==> src/rtl/axis_pkt_deser_if.sv <==
// Byte-oriented valid/ready stream with packet framing (sop/eop), a byte-count
// modifier on the last beat, a sideband control field and an error flag.
interface if_axi_stream #(
    parameter int DAT_BYTS = 8,
    parameter int CTL_BITS = 8,
    parameter int MOD_BITS = (DAT_BYTS > 1) ? $clog2(DAT_BYTS) : 1
);
    logic [DAT_BYTS*8-1:0] dat;
    logic                  val;
    logic                  rdy;
    logic                  sop;
    logic                  eop;
    logic [MOD_BITS-1:0]   mod;
    logic [CTL_BITS-1:0]   ctl;
    logic                  err;

    modport source (output dat, val, sop, eop, mod, ctl, err, input rdy);
    modport sink   (input dat, val, sop, eop, mod, ctl, err, output rdy);
endinterface

==> src/rtl/axis_pkt_deser.sv <==
// Stream-to-wide-word deserialiser: gathers one sop..eop packet into a single
// MAX_BEATS*DAT_BITS word with length/ctl/err. Define AXIS_PKT_DESER_STATS_EN for drop/packet counters.
module axis_pkt_deser #(
    parameter int DAT_BYTS  = 8,
    parameter int DAT_BITS  = DAT_BYTS * 8,
    parameter int CTL_BITS  = 8,
    parameter int MAX_BEATS = 6,
    parameter int LEN_BITS  = $clog2(MAX_BEATS * DAT_BYTS + 1)
) (
    input  logic                          i_clk,
    input  logic                          i_rst_n,
    if_axi_stream.sink                    i_if,
    output logic [MAX_BEATS*DAT_BITS-1:0] o_dat,
    output logic [LEN_BITS-1:0]           o_len,
    output logic [CTL_BITS-1:0]           o_ctl,
    output logic                          o_err,
    output logic                          o_val,
    input  logic                          o_rdy
`ifdef AXIS_PKT_DESER_STATS_EN
    ,
    output logic [15:0]                   o_drop_cnt,
    output logic [15:0]                   o_pkt_cnt
`endif
);

    localparam int OUT_BITS = MAX_BEATS * DAT_BITS;
    localparam int CNT_BITS = $clog2(MAX_BEATS + 1);
    localparam logic [LEN_BITS-1:0] MAX_LEN = LEN_BITS'(MAX_BEATS * DAT_BYTS);

    typedef enum logic [1:0] {
        IDLE    = 2'd0,
        COLLECT = 2'd1,
        DROP    = 2'd2,
        HOLD    = 2'd3
    } state_t;

    state_t              state;
    logic [CNT_BITS-1:0] cnt;
    logic                err_acc;
    logic                beat_acc;
    logic [LEN_BITS-1:0] tail_len;
    logic [LEN_BITS-1:0] body_len;

    // Ready is held low during reset so no beat is taken before the FSM is live.
    assign i_if.rdy = i_rst_n && (state != HOLD);
    assign beat_acc = i_if.val && i_if.rdy;

    // tail_len is the byte count of the current beat if it is the last one;
    // body_len is the bytes contributed by the beats already stored.
    always_comb begin
        tail_len = (i_if.mod == '0) ? LEN_BITS'(DAT_BYTS) : LEN_BITS'(i_if.mod);
        body_len = LEN_BITS'(int'(cnt) * DAT_BYTS);
    end

`ifdef AXIS_PKT_DESER_STATS_EN
    logic drop_evt;

    // One drop event per orphan beat, per abandoned partial packet and per overflow.
    always_comb begin
        drop_evt = 1'b0;
        if (beat_acc) begin
            case (state)
                IDLE:    drop_evt = !i_if.sop;
                COLLECT: drop_evt = i_if.sop || (cnt == CNT_BITS'(MAX_BEATS));
                default: drop_evt = 1'b0;
            endcase
        end
    end

    always_ff @(posedge i_clk or negedge i_rst_n) begin
        if (!i_rst_n) begin
            o_drop_cnt <= '0;
            o_pkt_cnt  <= '0;
        end else begin
            if (drop_evt && (o_drop_cnt != 16'hFFFF))
                o_drop_cnt <= o_drop_cnt + 16'd1;
            if (o_val && o_rdy)
                o_pkt_cnt <= o_pkt_cnt + 16'd1;
        end
    end
`endif

    // Packet FSM. Beats are written straight into o_dat; it is only presented
    // (o_val) once the packet is closed, and is frozen for the whole of HOLD.
    always_ff @(posedge i_clk or negedge i_rst_n) begin
        if (!i_rst_n) begin
            state   <= IDLE;
            cnt     <= '0;
            err_acc <= 1'b0;
            o_dat   <= '0;
            o_len   <= '0;
            o_ctl   <= '0;
            o_err   <= 1'b0;
            o_val   <= 1'b0;
        end else begin
            case (state)
                HOLD: begin
                    if (o_val && o_rdy) begin
                        state <= IDLE;
                        o_val <= 1'b0;
                    end
                end
                DROP: begin
                    if (beat_acc && i_if.eop) begin
                        state <= HOLD;
                        o_val <= 1'b1;
                        o_err <= 1'b1;
                        o_len <= MAX_LEN;
                    end
                end
                default: begin
                    if (beat_acc) begin
                        if (i_if.sop) begin
                            // New packet, from IDLE or abandoning a partial one.
                            o_dat   <= OUT_BITS'(i_if.dat);
                            o_ctl   <= i_if.ctl;
                            err_acc <= i_if.err;
                            cnt     <= CNT_BITS'(1);
                            if (i_if.eop) begin
                                state <= HOLD;
                                o_val <= 1'b1;
                                o_err <= i_if.err;
                                o_len <= tail_len;
                            end else begin
                                state <= COLLECT;
                            end
                        end else if (state == COLLECT) begin
                            if (cnt == CNT_BITS'(MAX_BEATS)) begin
                                // No room left: the packet is reported truncated.
                                if (i_if.eop) begin
                                    state <= HOLD;
                                    o_val <= 1'b1;
                                    o_err <= 1'b1;
                                    o_len <= MAX_LEN;
                                end else begin
                                    state <= DROP;
                                end
                            end else begin
                                o_dat[int'(cnt)*DAT_BITS +: DAT_BITS] <= i_if.dat;
                                cnt     <= cnt + CNT_BITS'(1);
                                err_acc <= err_acc | i_if.err;
                                if (i_if.eop) begin
                                    state <= HOLD;
                                    o_val <= 1'b1;
                                    o_err <= err_acc | i_if.err;
                                    o_len <= body_len + tail_len;
                                end
                            end
                        end
                    end
                end
            endcase
        end
    end

endmodule

==> src/flat_wrapper.sv <==
// flat-port wrapper written by rule: the top's interface ports become plain ports
module axis_pkt_deser_flat 
#(
    parameter int DAT_BYTS  = 8,
    parameter int DAT_BITS  = DAT_BYTS * 8,
    parameter int CTL_BITS  = 8,
    parameter int MAX_BEATS = 6,
    parameter int LEN_BITS  = $clog2(MAX_BEATS * DAT_BYTS + 1)
)
  (i_clk, i_rst_n, o_dat, o_len, o_ctl, o_err, o_val, o_rdy, i_if_dat, i_if_val, i_if_sop, i_if_eop, i_if_mod, i_if_ctl, i_if_err, i_if_rdy);
  if_axi_stream #(.DAT_BYTS(DAT_BYTS), .CTL_BITS(CTL_BITS)) i_if_i ();
  input  logic i_clk;
  input  logic i_rst_n;
  output logic [MAX_BEATS*DAT_BITS-1:0] o_dat;
  output logic [LEN_BITS-1:0] o_len;
  output logic [CTL_BITS-1:0] o_ctl;
  output logic o_err;
  output logic o_val;
  input  logic o_rdy;
  input wire logic [$bits(i_if_i.dat)-1:0] i_if_dat;
  input wire logic [$bits(i_if_i.val)-1:0] i_if_val;
  input wire logic [$bits(i_if_i.sop)-1:0] i_if_sop;
  input wire logic [$bits(i_if_i.eop)-1:0] i_if_eop;
  input wire logic [$bits(i_if_i.mod)-1:0] i_if_mod;
  input wire logic [$bits(i_if_i.ctl)-1:0] i_if_ctl;
  input wire logic [$bits(i_if_i.err)-1:0] i_if_err;
  output wire logic [$bits(i_if_i.rdy)-1:0] i_if_rdy;
  assign i_if_i.dat = i_if_dat;
  assign i_if_i.val = i_if_val;
  assign i_if_i.sop = i_if_sop;
  assign i_if_i.eop = i_if_eop;
  assign i_if_i.mod = i_if_mod;
  assign i_if_i.ctl = i_if_ctl;
  assign i_if_i.err = i_if_err;
  assign i_if_rdy = i_if_i.rdy;
  axis_pkt_deser #(.DAT_BYTS(DAT_BYTS), .DAT_BITS(DAT_BITS), .CTL_BITS(CTL_BITS), .MAX_BEATS(MAX_BEATS), .LEN_BITS(LEN_BITS)) u_core (.i_clk(i_clk), .i_rst_n(i_rst_n), .i_if(i_if_i), .o_dat(o_dat), .o_len(o_len), .o_ctl(o_ctl), .o_err(o_err), .o_val(o_val), .o_rdy(o_rdy));
endmodule
==> config.mk <==
export PLATFORM = asap7
export DESIGN_NAME = axis_pkt_deser_flat
export DESIGN_NICKNAME = d
export VERILOG_FILES = /design/src/rtl/axis_pkt_deser_if.sv /design/src/rtl/axis_pkt_deser.sv /design/src/flat_wrapper.sv
export SDC_FILE = /design/constraint.sdc
export NUM_CORES = 1
export LEC_CHECK = 0
export BUFFER_PORTS_ARGS = -buffer_cell BUFx2_ASAP7_75t_R
export CAP_MARGIN = 20
export CORE_MARGIN = 2.5
export CORE_UTILIZATION = 60
export CORNER = WC
export DETAILED_ROUTE_END_ITERATION = 10
export PLACE_DENSITY = 0.88
export SKIP_CTS_REPAIR_TIMING = 1
export SYNTH_ARGS = -nofsm -noshare
export SYNTH_HDL_FRONTEND = slang
export SYNTH_SLANG_ARGS = --single-unit
==> constraint.sdc <==
# times in ps, capacitances in fF
create_clock -name i_clk -period 1070 [get_ports i_clk]
set_input_delay 107 -clock i_clk [delete_from_list [all_inputs] [get_ports i_clk]]
set_output_delay 107 -clock i_clk [all_outputs]
set_load 1 [all_outputs]
==> impl_metrics.csv, run 1 <==
group,metric,value,unit
clock_tree,clk_latency,133,ps
drt,final_antenna_net_count,0,
timing,worst_pin_slew,286.0,ps
layout,areaGrowthSynthToFinish,14.53,%
synthesis,synthCells,1825,
synthesis,synth.largest_area_cell,"DFFASRHQNx1",
synthesis,syn_avg_cell_area,0.1494,um^2
timing,min_period,793.1,ps
floorplanning,start_util,60.87,%
setup_path,critPathLaunchType,"flop",
placed_design,dpl_worst_slack,302.1,ps
layout,drive_above_1_share,25.74,%
floorplanning,ios,483,
floorplanning,die_width,26.32,um
drt,via_per_inst,7.906,
layout,fin_cells,2584,
job,max_cap_viol_count,0,
drt,vias,20430,
timing,fin_crit_sh,74.12,%
pwr,p_per_area,3554,nW/um^2
layout,nets,2494,
drt,drc,0,
synthesis,ys.flop_type,"DFFASRHQNx1",
setup_path,required,1165,ps
timing,finalSetupTns,0,ps
synthesis,synth.distinct_cells,39,
timing,finalMaxSlewViolations,0,
clock_tree,cts_root_buffer,"BUFx8",
synthesis,ys_async_sr_fraction,100.0,%
placed_design,dp.cells,2532,
timing,final-hold-violation-count,0,
floorplanning,design.core.area,448.1,um^2
placed_design,port_buffers,482,
floorplanning,dieArea,692.7,um^2
synthesis,syn_area,272.7,um^2
setup_path,worst_setup_path_end_kind,"flop",
layout,fill_cells,1943,
timing,rsz0062_at_grt,"false",
clock_tree,cts_tree,"done",
drt,wl_m2,1948,um
worst_hold_path,hp-class,"in2reg",
drt,first_pass_iters,5,
grt,grt_overflow,0,
setup_path,crit_fanout,58,
timing,setup_violations,0,
synthesis,synth_warnings,1,
grt,grt_pass1_vias,17670,
drt,drt_iter0_drc,721,
synthesis,yosysSeqAreaShare,56.43,%
floorplanning,die_y,26.32,um
synthesis,ys_ff_latch,406,
drt,wl_m4,1769,um
layout,diodes,0,
placed_design,dpl.hpwl,5652,um
clock_tree,clkTransAtPathRegs,25,ps
timing,fmax,1.261,GHz
timing,skew,13.11,ps
timing,setup_ws,276.9,ps
floorplanning,fp-row-count,78,
clock_tree,cts_buffers,22,
grt,grt_start_max_net_pins,92,
setup_path,critPathArrivalTime,888,ps
layout,layout_commonest_cell,"BUFx2",
pwr,p_leak,2.972,uW
layout,final_cell_mix,"511 x BUFx2, 407 x INVx1, 406 x DFFASRHQNx1, 406 x TIEHIx1, 217 x AO32x1",
drt,wl_per_cell,3.022,um
setup_path,crit_type,"reg2reg",
synthesis,synth_top_area_share,56.43,%
clock_tree,cts_sinks,406,
placed_design,place.gp.congestion,0.5764,
synthesis,synth_area_leaders,"DFFASRHQNx1 56%, AO32x1 9.3%, INVx1 6.5%",
outcome,outcome,"finished, final reports clean",
grt,grtUsageTotal,12.82,%
pwr,ir_worst_vdd,2632,uV
clock_tree,cts_buffer_depth,3,
drt,postRouteWirelength,7809,um
timing,maxSlewHeadroom,10.62,%
drt,wl_m3,3671,um
grt,grt_pass1_wl,11260,um
clock_tree,h-tree-depth,1,
## flip-flops by register name (all words and copies together) (netlist names)
| signal | flops |
|---|---|
| u_core.err_acc | 1 |
| u_core.o_ctl | 8 |
| u_core.state | 2 |
| u_core.cnt | 3 |
| u_core.o_dat | 384 |
| u_core.o_err | 1 |
| u_core.o_len | 6 |
| u_core.o_val | 1 |
## final cells by class
type | instances | area, um^2 | area share [%]
inverters | 409 | 17.93 | 5.741
flip-flops and latches | 406 | 153.9 | 49.27
clock inverters | 6 | 0.4811 | 0.1540
well taps | 156 | 4.549 | 1.456
repair buffers | 521 | 38.45 | 12.31
tie cells | 406 | 17.76 | 5.685
clock buffers | 34 | 8.748 | 2.801
multi-input cells | 646 | 70.54 | 22.58
## per-layer routing
metal / vias up / track usage (%)
M2: 10750 / 26.57
M3: 2622 / 25.31
M4: 348 / 7.537
M6: 0 / 0
M7: - / 0
M1: 6708 / -
M5: 4 / 3.850
## cell usage after synthesis (all sizes together) (2+ instances only)
library cell	number
XNOR2	3
AND4	69
OR3	4
INV	409
AO21	146
OR4	3
DFFASRHQN	406
OA21	46
AND3	9
OAI21	5
NAND2	3
AOI22	2
AO31	2
AO221	41
AO22	4
BUF	363
AOI21	68
AND2	5
AO32	217
NOR2	12
## worst max-delay path, stage by stage (launching register included)
cell and delay (ps):
DFFASRHQNx1 156, AND3x4 152, BUFx2 162, OA21x2 161, OA21x2 69
## power by group
group / internal (uW) / switching (uW) / total [uW]
registers: 399 / 51.1 / 451
logic: 179 / 226 / 406
clock network: 135 / 118 / 253
## final timing paths
kind	startpoint	endpoint	slack, ps	cells after the start
max in group asynchronous	i_rst_n	u_core.o_dat[6]	549	6
worst max-delay path	u_core.state[1]	u_core.o_dat[146]	277	4
min in group asynchronous	i_rst_n	u_core.o_dat[93]	19	3
worst min-delay path	i_if_mod[0]	u_core.o_len[0]	10	2
worst max register to register	u_core.state[1]	u_core.o_dat[146]	277	4
worst min register to register	u_core.o_err	u_core.o_err	85	1
## logic make-up (layout without fill, tap and decap cells)
group,count (synthesis),count (layout),share of synthesized area [%]
buffers and inverters,772,970,17.69
DFF,406,406,56.43
and+or+nand+nor,109,109,4.036
xor gates and xnor gates,3,3,0.1764
AOI/OAI and AO/OA,534,534,21.65
other,1,406,0.01604
## through the flow
stage          total power [uW]  hold WS (ps)  instance area, um^2  utilization (%)
2_1_floorplan             738.5         78.75                290.4                -
3_3_place_gp              852.3         83.57                302.3            67.46
3_5_place_dp              861.4         83.56                302.3            67.46
4_1_cts                    1110        -25.30                311.5            69.52
5_1_grt                    1146         2.177                312.4            69.71
6_report                   1110         9.551                312.4            69.71
Note: power is estimated with default switching activity, not from simulation.
==> run 2: changes to the inputs <==
ABC_AREA = 1   (was default)
CORE_UTILIZATION = 57   (was 60)
PLACE_DENSITY = 0.83   (was 0.88)
clock period = 780 ps   (was 1070 ps; I/O delays follow)
==> impl_metrics.csv, run 2 <==
group,metric,value,unit
grt,grtUsageTotal,11.69,%
timing,maxSlewHeadroom,14.96,%
placed_design,place.gp.congestion,0.6015,
synthesis,synth_warnings,1,
drt,wl_m4,1392,um
setup_path,crit_fanout,44,
layout,nets,3032,
timing,fmax,1.473,GHz
clock_tree,clk_latency,134,ps
drt,vias,22570,
pwr,p_leak,3.703,uW
placed_design,dpl_worst_slack,131.4,ps
synthesis,ys.flop_type,"DFFASRHQNx1",
grt,grt_start_max_net_pins,90,
pwr,clkPwrFrac,14.9,%
clock_tree,clkTransAtPathRegs,25,ps
layout,stdcell_area,380.4,um^2
drt,drt_iter0_drc,573,
drt,first_pass_iters,4,
synthesis,ys_ff_latch,406,
drt,final_antenna_net_count,0,
setup_path,critPathArrivalTime,772,ps
layout,drive_above_1_share,26.28,%
grt,grt_pass1_vias,19730,
floorplanning,ios,483,
clock_tree,cts_tree,"done",
layout,largest_reg_flops,384,
layout,layout_commonest_cell,"BUFx2",
placed_design,dpl.hpwl,6446,um
worst_hold_path,hp-class,"in2reg",
worst_hold_path,min_to,"u_core.o_len[0]",
timing,setup_violations,0,
synthesis,synth_commonest_cells,"474 x INVx1, 406 x DFFASRHQNx1, 252 x OAI21x1, 204 x NAND3x1, 151 x NOR2x1",
floorplanning,start_util,58.36,%
layout,areaGrowthSynthToFinish,16.26,%
timing,finalSetupTns,0,ps
clock_tree,cts_buffers,23,
job,max_cap_viol_count,0,
setup_path,reg2reg_from,"u_core.cnt[2]",
synthesis,synth_top_area_share,47.03,%
pwr,seq_power_share,41.6,%
setup_path,required,873,ps
synthesis,synth_most_common_cell,"INVx1",
grt,grt_overflow,0,
setup_path,critPathLaunchType,"flop",
grt,grt_pass1_wl,12310,um
floorplanning,die_y,28.96,um
timing,fin_crit_sh,87.05,%
pwr,combPwrFrac,43.5,%
setup_path,r2r_setup_slack,101,ps
layout,top_register,"u_core.o_dat",
placed_design,port_buffers,482,
pwr,p_per_area,6068,nW/um^2
outcome,outcome,"finished, final reports clean",
synthesis,ys_async_sr_fraction,100.0,%
setup_path,worst_setup_path_end_kind,"flop",
pwr,switching_share,39.73,%
placed_design,placed_area,365.3,um^2
layout,final_cell_mix,"584 x BUFx2, 474 x INVx1, 406 x DFFASRHQNx1, 406 x TIEHIx1, 252 x OAI21x1",
drt,wl_m3,4145,um
drt,wl_per_cell,2.726,um
synthesis,syn_avg_cell_area,0.1603,um^2
timing,setup_ws,101.0,ps
drt,postRouteWirelength,8553,um
clock_tree,cts_sinks,406,
floorplanning,fp-row-count,87,
timing,min_period,679.0,ps
pwr,ir_worst_vdd,2120,uV
floorplanning,dieArea,838.6,um^2
timing,worst_pin_slew,272.1,ps
clock_tree,h-tree-depth,1,
timing,hold_slack,6.848,ps
timing,final-hold-violation-count,0,
pwr,p_int,1388,uW
drt,drc,0,
synthesis,synth_area_leaders,"DFFASRHQNx1 47%, NAND3x1 10%, OAI21x1 9.0%",
synthesis,syn_area,327.2,um^2
pwr,power.switching,917.2,uW
timing,skew,13.77,ps
setup_path,crit_type,"reg2reg",
layout,diodes,0,
synthesis,yosysSeqAreaShare,47.03,%
worst_hold_path,min_from,"i_if_mod[0]",
worst_hold_path,min_delay_path_depth,4,
floorplanning,design.core.area,560.7,um^2
drt,wl_m2,2549,um
setup_path,worst_r2r_endpoint,"u_core.o_dat[142]",
drt,via_per_inst,7.192,
synthesis,synth.distinct_cells,31,
clock_tree,cts_root_buffer,"BUFx8",
layout,reg.largest.list,"u_core.o_dat x384, u_core.o_ctl x8, u_core.o_len x6",
synthesis,synth.largest_area_cell,"DFFASRHQNx1",
timing,rsz0062_at_grt,"false",
clock_tree,cts_buffer_depth,3,
synthesis,synthCells,2041,
timing,finalMaxSlewViolations,0,
floorplanning,die_width,28.96,um
setup_path,r2r_cells,7,
[run 2: layout make-up]
class	instances	area (um^2)
Fill cell	2541	180.2
Clock inverter	9	0.8602
Timing Repair Buffer	623	47.41
Inverter	477	20.91
Multi-Input combinational cell	1013	126.5
Tie cell	406	17.76
Clock buffer	30	8.019
Tap cell	174	5.074
Sequential cell	406	153.9
[run 2: critical path, cell delays in order, from the launching register on]
cell	delay, ps
DFFASRHQNx1	144
INVx1	61
AND4x2	81
NOR2x2	51
BUFx2	68
AND2x4	85
BUFx6f	75
OAI21x1	24
[run 2: metal layers]
metal	share of wire [%]	track usage [%]	vias to the layer above
M7	0	0	-
M6	0.070	0	0
M5	5.4	3.089	8
M4	16	5.697	378
M3	48	23.37	1940
M2	30	25.19	12570
M1	-	-	7669
[run 2: cell families after synthesis]
family	count (synthesis)	share of synthesized area (%)
DFF	406	47.03
buffers and inverters	621	14.31
xor gates and xnor gates	2	0.09803
AOI/OAI and AO/OA	431	15.40
other	1	0.01337
and+or+nand+nor	580	23.14
[run 2: stage by stage]
| stage | power [uW] | std cells | util [%] |
|---|---|---|---|
| 3_5_place_dp | 1969 | 3014 | 65.15 |
| 5_1_grt | 2390 | 3138 | 67.85 |
| 2_1_floorplan | 1606 | 2446 | - |
| 4_1_cts | 2308 | 3053 | 66.73 |
| 6_report | 2309 | 3138 | 67.85 |
| 3_3_place_gp | 1949 | 3014 | 65.15 |
[run 2: power by group through the flow]
stage | Sequential (uW) | Combinational, uW | Clock [uW]
after floorplan | 931 | 675 | 0
after global placement | 959 | 990 | 0
after detailed placement | 964 | 1000 | 0
after CTS | 957 | 1010 | 344
after global routing | 973 | 1060 | 358
final | 961 | 1000 | 343
[run 2: worst max path at each step]
| stage | start | endpoint | slack (ps) | depth (start not counted) |
|---|---|---|---|---|
| floorplan | u_core.state[0] | u_core.o_dat[191] | 341 | 10 |
| global placement | u_core.cnt[2] | u_core.o_dat[11] | 145 | 7 |
| detailed placement | u_core.cnt[2] | u_core.o_dat[12] | 131 | 7 |
| CTS | u_core.cnt[2] | u_core.o_dat[28] | 116 | 7 |
| global route | u_core.cnt[2] | u_core.o_dat[142] | 84 | 7 |
| finish | u_core.cnt[2] | u_core.o_dat[142] | 101 | 7 |
==> run 3: changes to the inputs <==
RECOVER_POWER = 100   (was default)
==> impl_metrics.csv, run 3 (synthesized netlist as in run 2, its figures left out) <==
group,metric,value,unit
floorplanning,design.core.area,560.7,um^2
worst_hold_path,hp-class,"in2reg",
worst_hold_path,min_from,"i_if_mod[0]",
drt,drt_iter0_drc,617,
grt,grt_start_max_net_pins,90,
timing,min_period,716.4,ps
timing,maxSlewHeadroom,-102.5,%
timing,finalMaxSlewViolations,352,
layout,stdcell_area,378.9,um^2
layout,drive_above_1_share,26.11,%
drt,final_antenna_net_count,0,
setup_path,crit_family,"buffers and inverters",
placed_design,dpl_worst_slack,131.4,ps
layout,largest_reg_flops,384,
clock_tree,cts_tree,"done",
clock_tree,cts_buffers,23,
drt,via_per_inst,7.192,
floorplanning,ios,483,
setup_path,crit_slowest_cell,"DFFASRHQNx1",
setup_path,required,871,ps
drt,drc,0,
grt,grt_pass1_vias,19730,
drt,vias,22570,
timing,worst_pin_slew,648.1,ps
setup_path,reg2reg_from,"u_core.cnt[2]",
clock_tree,cts_root_buffer,"BUFx8",
floorplanning,die_y,28.96,um
layout,final_cell_mix,"598 x BUFx2, 474 x INVx1, 406 x DFFASRHQNx1, 406 x TIEHIx1, 252 x OAI21x1",
outcome,outcome,"finished with violations",
setup_path,crit_start,"u_core.cnt[2]",
floorplanning,dieArea,838.6,um^2
setup_path,critPathLaunchType,"flop",
layout,nets,3032,
layout,fill_cells,2556,
setup_path,r2r_cells,7,
setup_path,crit_fanout,44,
setup_path,worst_r2r_endpoint,"u_core.o_dat[142]",
setup_path,r2r_setup_slack,64,ps
layout,top_register,"u_core.o_dat",
layout,diodes,0,
floorplanning,start_util,58.36,%
timing,fmax,1.396,GHz
layout,layout_commonest_cell,"BUFx2",
placed_design,dpl.hpwl,6446,um
pwr,ir_worst_vdd,2124,uV
grt,grt_pass1_wl,12310,um
pwr,p_leak,3.667,uW
floorplanning,fp-row-count,87,
drt,first_pass_iters,4,
clock_tree,h-tree-depth,1,
layout,reg.largest.list,"u_core.o_dat x384, u_core.o_ctl x8, u_core.o_len x6",
timing,setup_violations,0,
pwr,fin_total_pwr,2306,uW
layout,areaGrowthSynthToFinish,15.81,%
timing,rsz0062_at_grt,"false",
placed_design,dp.cells,3014,
placed_design,port_buffers,482,
layout,fin_cells,3138,
timing,fin_crit_sh,91.84,%
clock_tree,clkTransAtPathRegs,24,ps
setup_path,crit_type,"reg2reg",
worst_hold_path,min_to,"u_core.o_len[0]",
setup_path,cp_slowest_stage_delay,143,ps
timing,final-hold-violation-count,0,
timing,finalSetupTns,0,ps
timing,setup_ws,63.65,ps
grt,grtUsageTotal,11.69,%
outcome,violations,"slew limit",
drt,postRouteWirelength,8555,um
timing,skew,13.87,ps
grt,grt_overflow,0,
setup_path,timing.critical_path.mode_cell,"BUFx2",
placed_design,placed_area,365.3,um^2
clock_tree,cts_sinks,406,
placed_design,place.gp.congestion,0.6015,
clock_tree,clk_latency,133,ps
layout,multiInputGateArea,125.8,um^2
setup_path,cp_cell_sequence,"INVx1 > AND4x2 > NOR2x2 > BUFx2 > AND2x4 > BUFx2 > OAI21x1",
setup_path,cp.buffers_inverters,3,
floorplanning,die_width,28.96,um
pwr,p_per_area,6086,nW/um^2
clock_tree,cts_buffer_depth,3,
worst_hold_path,min_delay_path_depth,4,
setup_path,worst_setup_path_end_kind,"flop",
setup_path,critPathArrivalTime,807,ps
layout,seqCellArea,153.9,um^2
job,max_cap_viol_count,0,
drt,wl_per_cell,2.726,um
-- run 3: worst max path at each step --
stage / endpoint / slack, ps / cells past startpoint
5_1_grt: u_core.o_dat[142] / 46 / 7
3_3_place_gp: u_core.o_dat[11] / 145 / 7
6_report: u_core.o_dat[142] / 64 / 7
4_1_cts: u_core.o_dat[28] / 116 / 7
2_1_floorplan: u_core.o_dat[191] / 341 / 10
3_5_place_dp: u_core.o_dat[12] / 131 / 7
-- run 3: where the power goes --
group          leakage [uW]  switching (uW)  internal (uW)
registers             0.854             182            779
logic                  2.63             565            434
clock network         0.186             169            174
total                  3.67             916           1390
-- run 3: per-layer routing --
layer / track usage [%] / wire length, um
M4: 5.697 / 1426
M3: 23.37 / 4132
M2: 25.19 / 2534
M6: 0 / 0
M7: 0 / 0
M5: 3.089 / 462
-- run 3: stage by stage --
| stage | util (%) | hold WS [ps] |
|---|---|---|
| 2_1_floorplan | - | 49.75 |
| 3_3_place_gp | 65.15 | 81.46 |
| 3_5_place_dp | 65.15 | 82.54 |
| 4_1_cts | 66.73 | -55.49 |
| 5_1_grt | 67.59 | 1.862 |
| 6_report | 67.59 | 7.235 |
-- run 3: layout make-up --
class / instances / area share, %
clock inverters: 9 / 0.2270
multi-input cells: 1013 / 33.20
clock buffers: 30 / 2.116
flip-flops and latches: 406 / 40.61
inverters: 477 / 5.517
well taps: 174 / 1.339
tie cells: 406 / 4.686
repair buffers: 623 / 12.30
-- run 3: worst reg2reg max path, delay by kind of cell, from the launching register on --
family / cells / stage delay [ps]
and+or+nand+nor: 3 / 219
DFF: 1 / 143
buffers and inverters: 3 / 274
AOI/OAI and AO/OA: 1 / 37
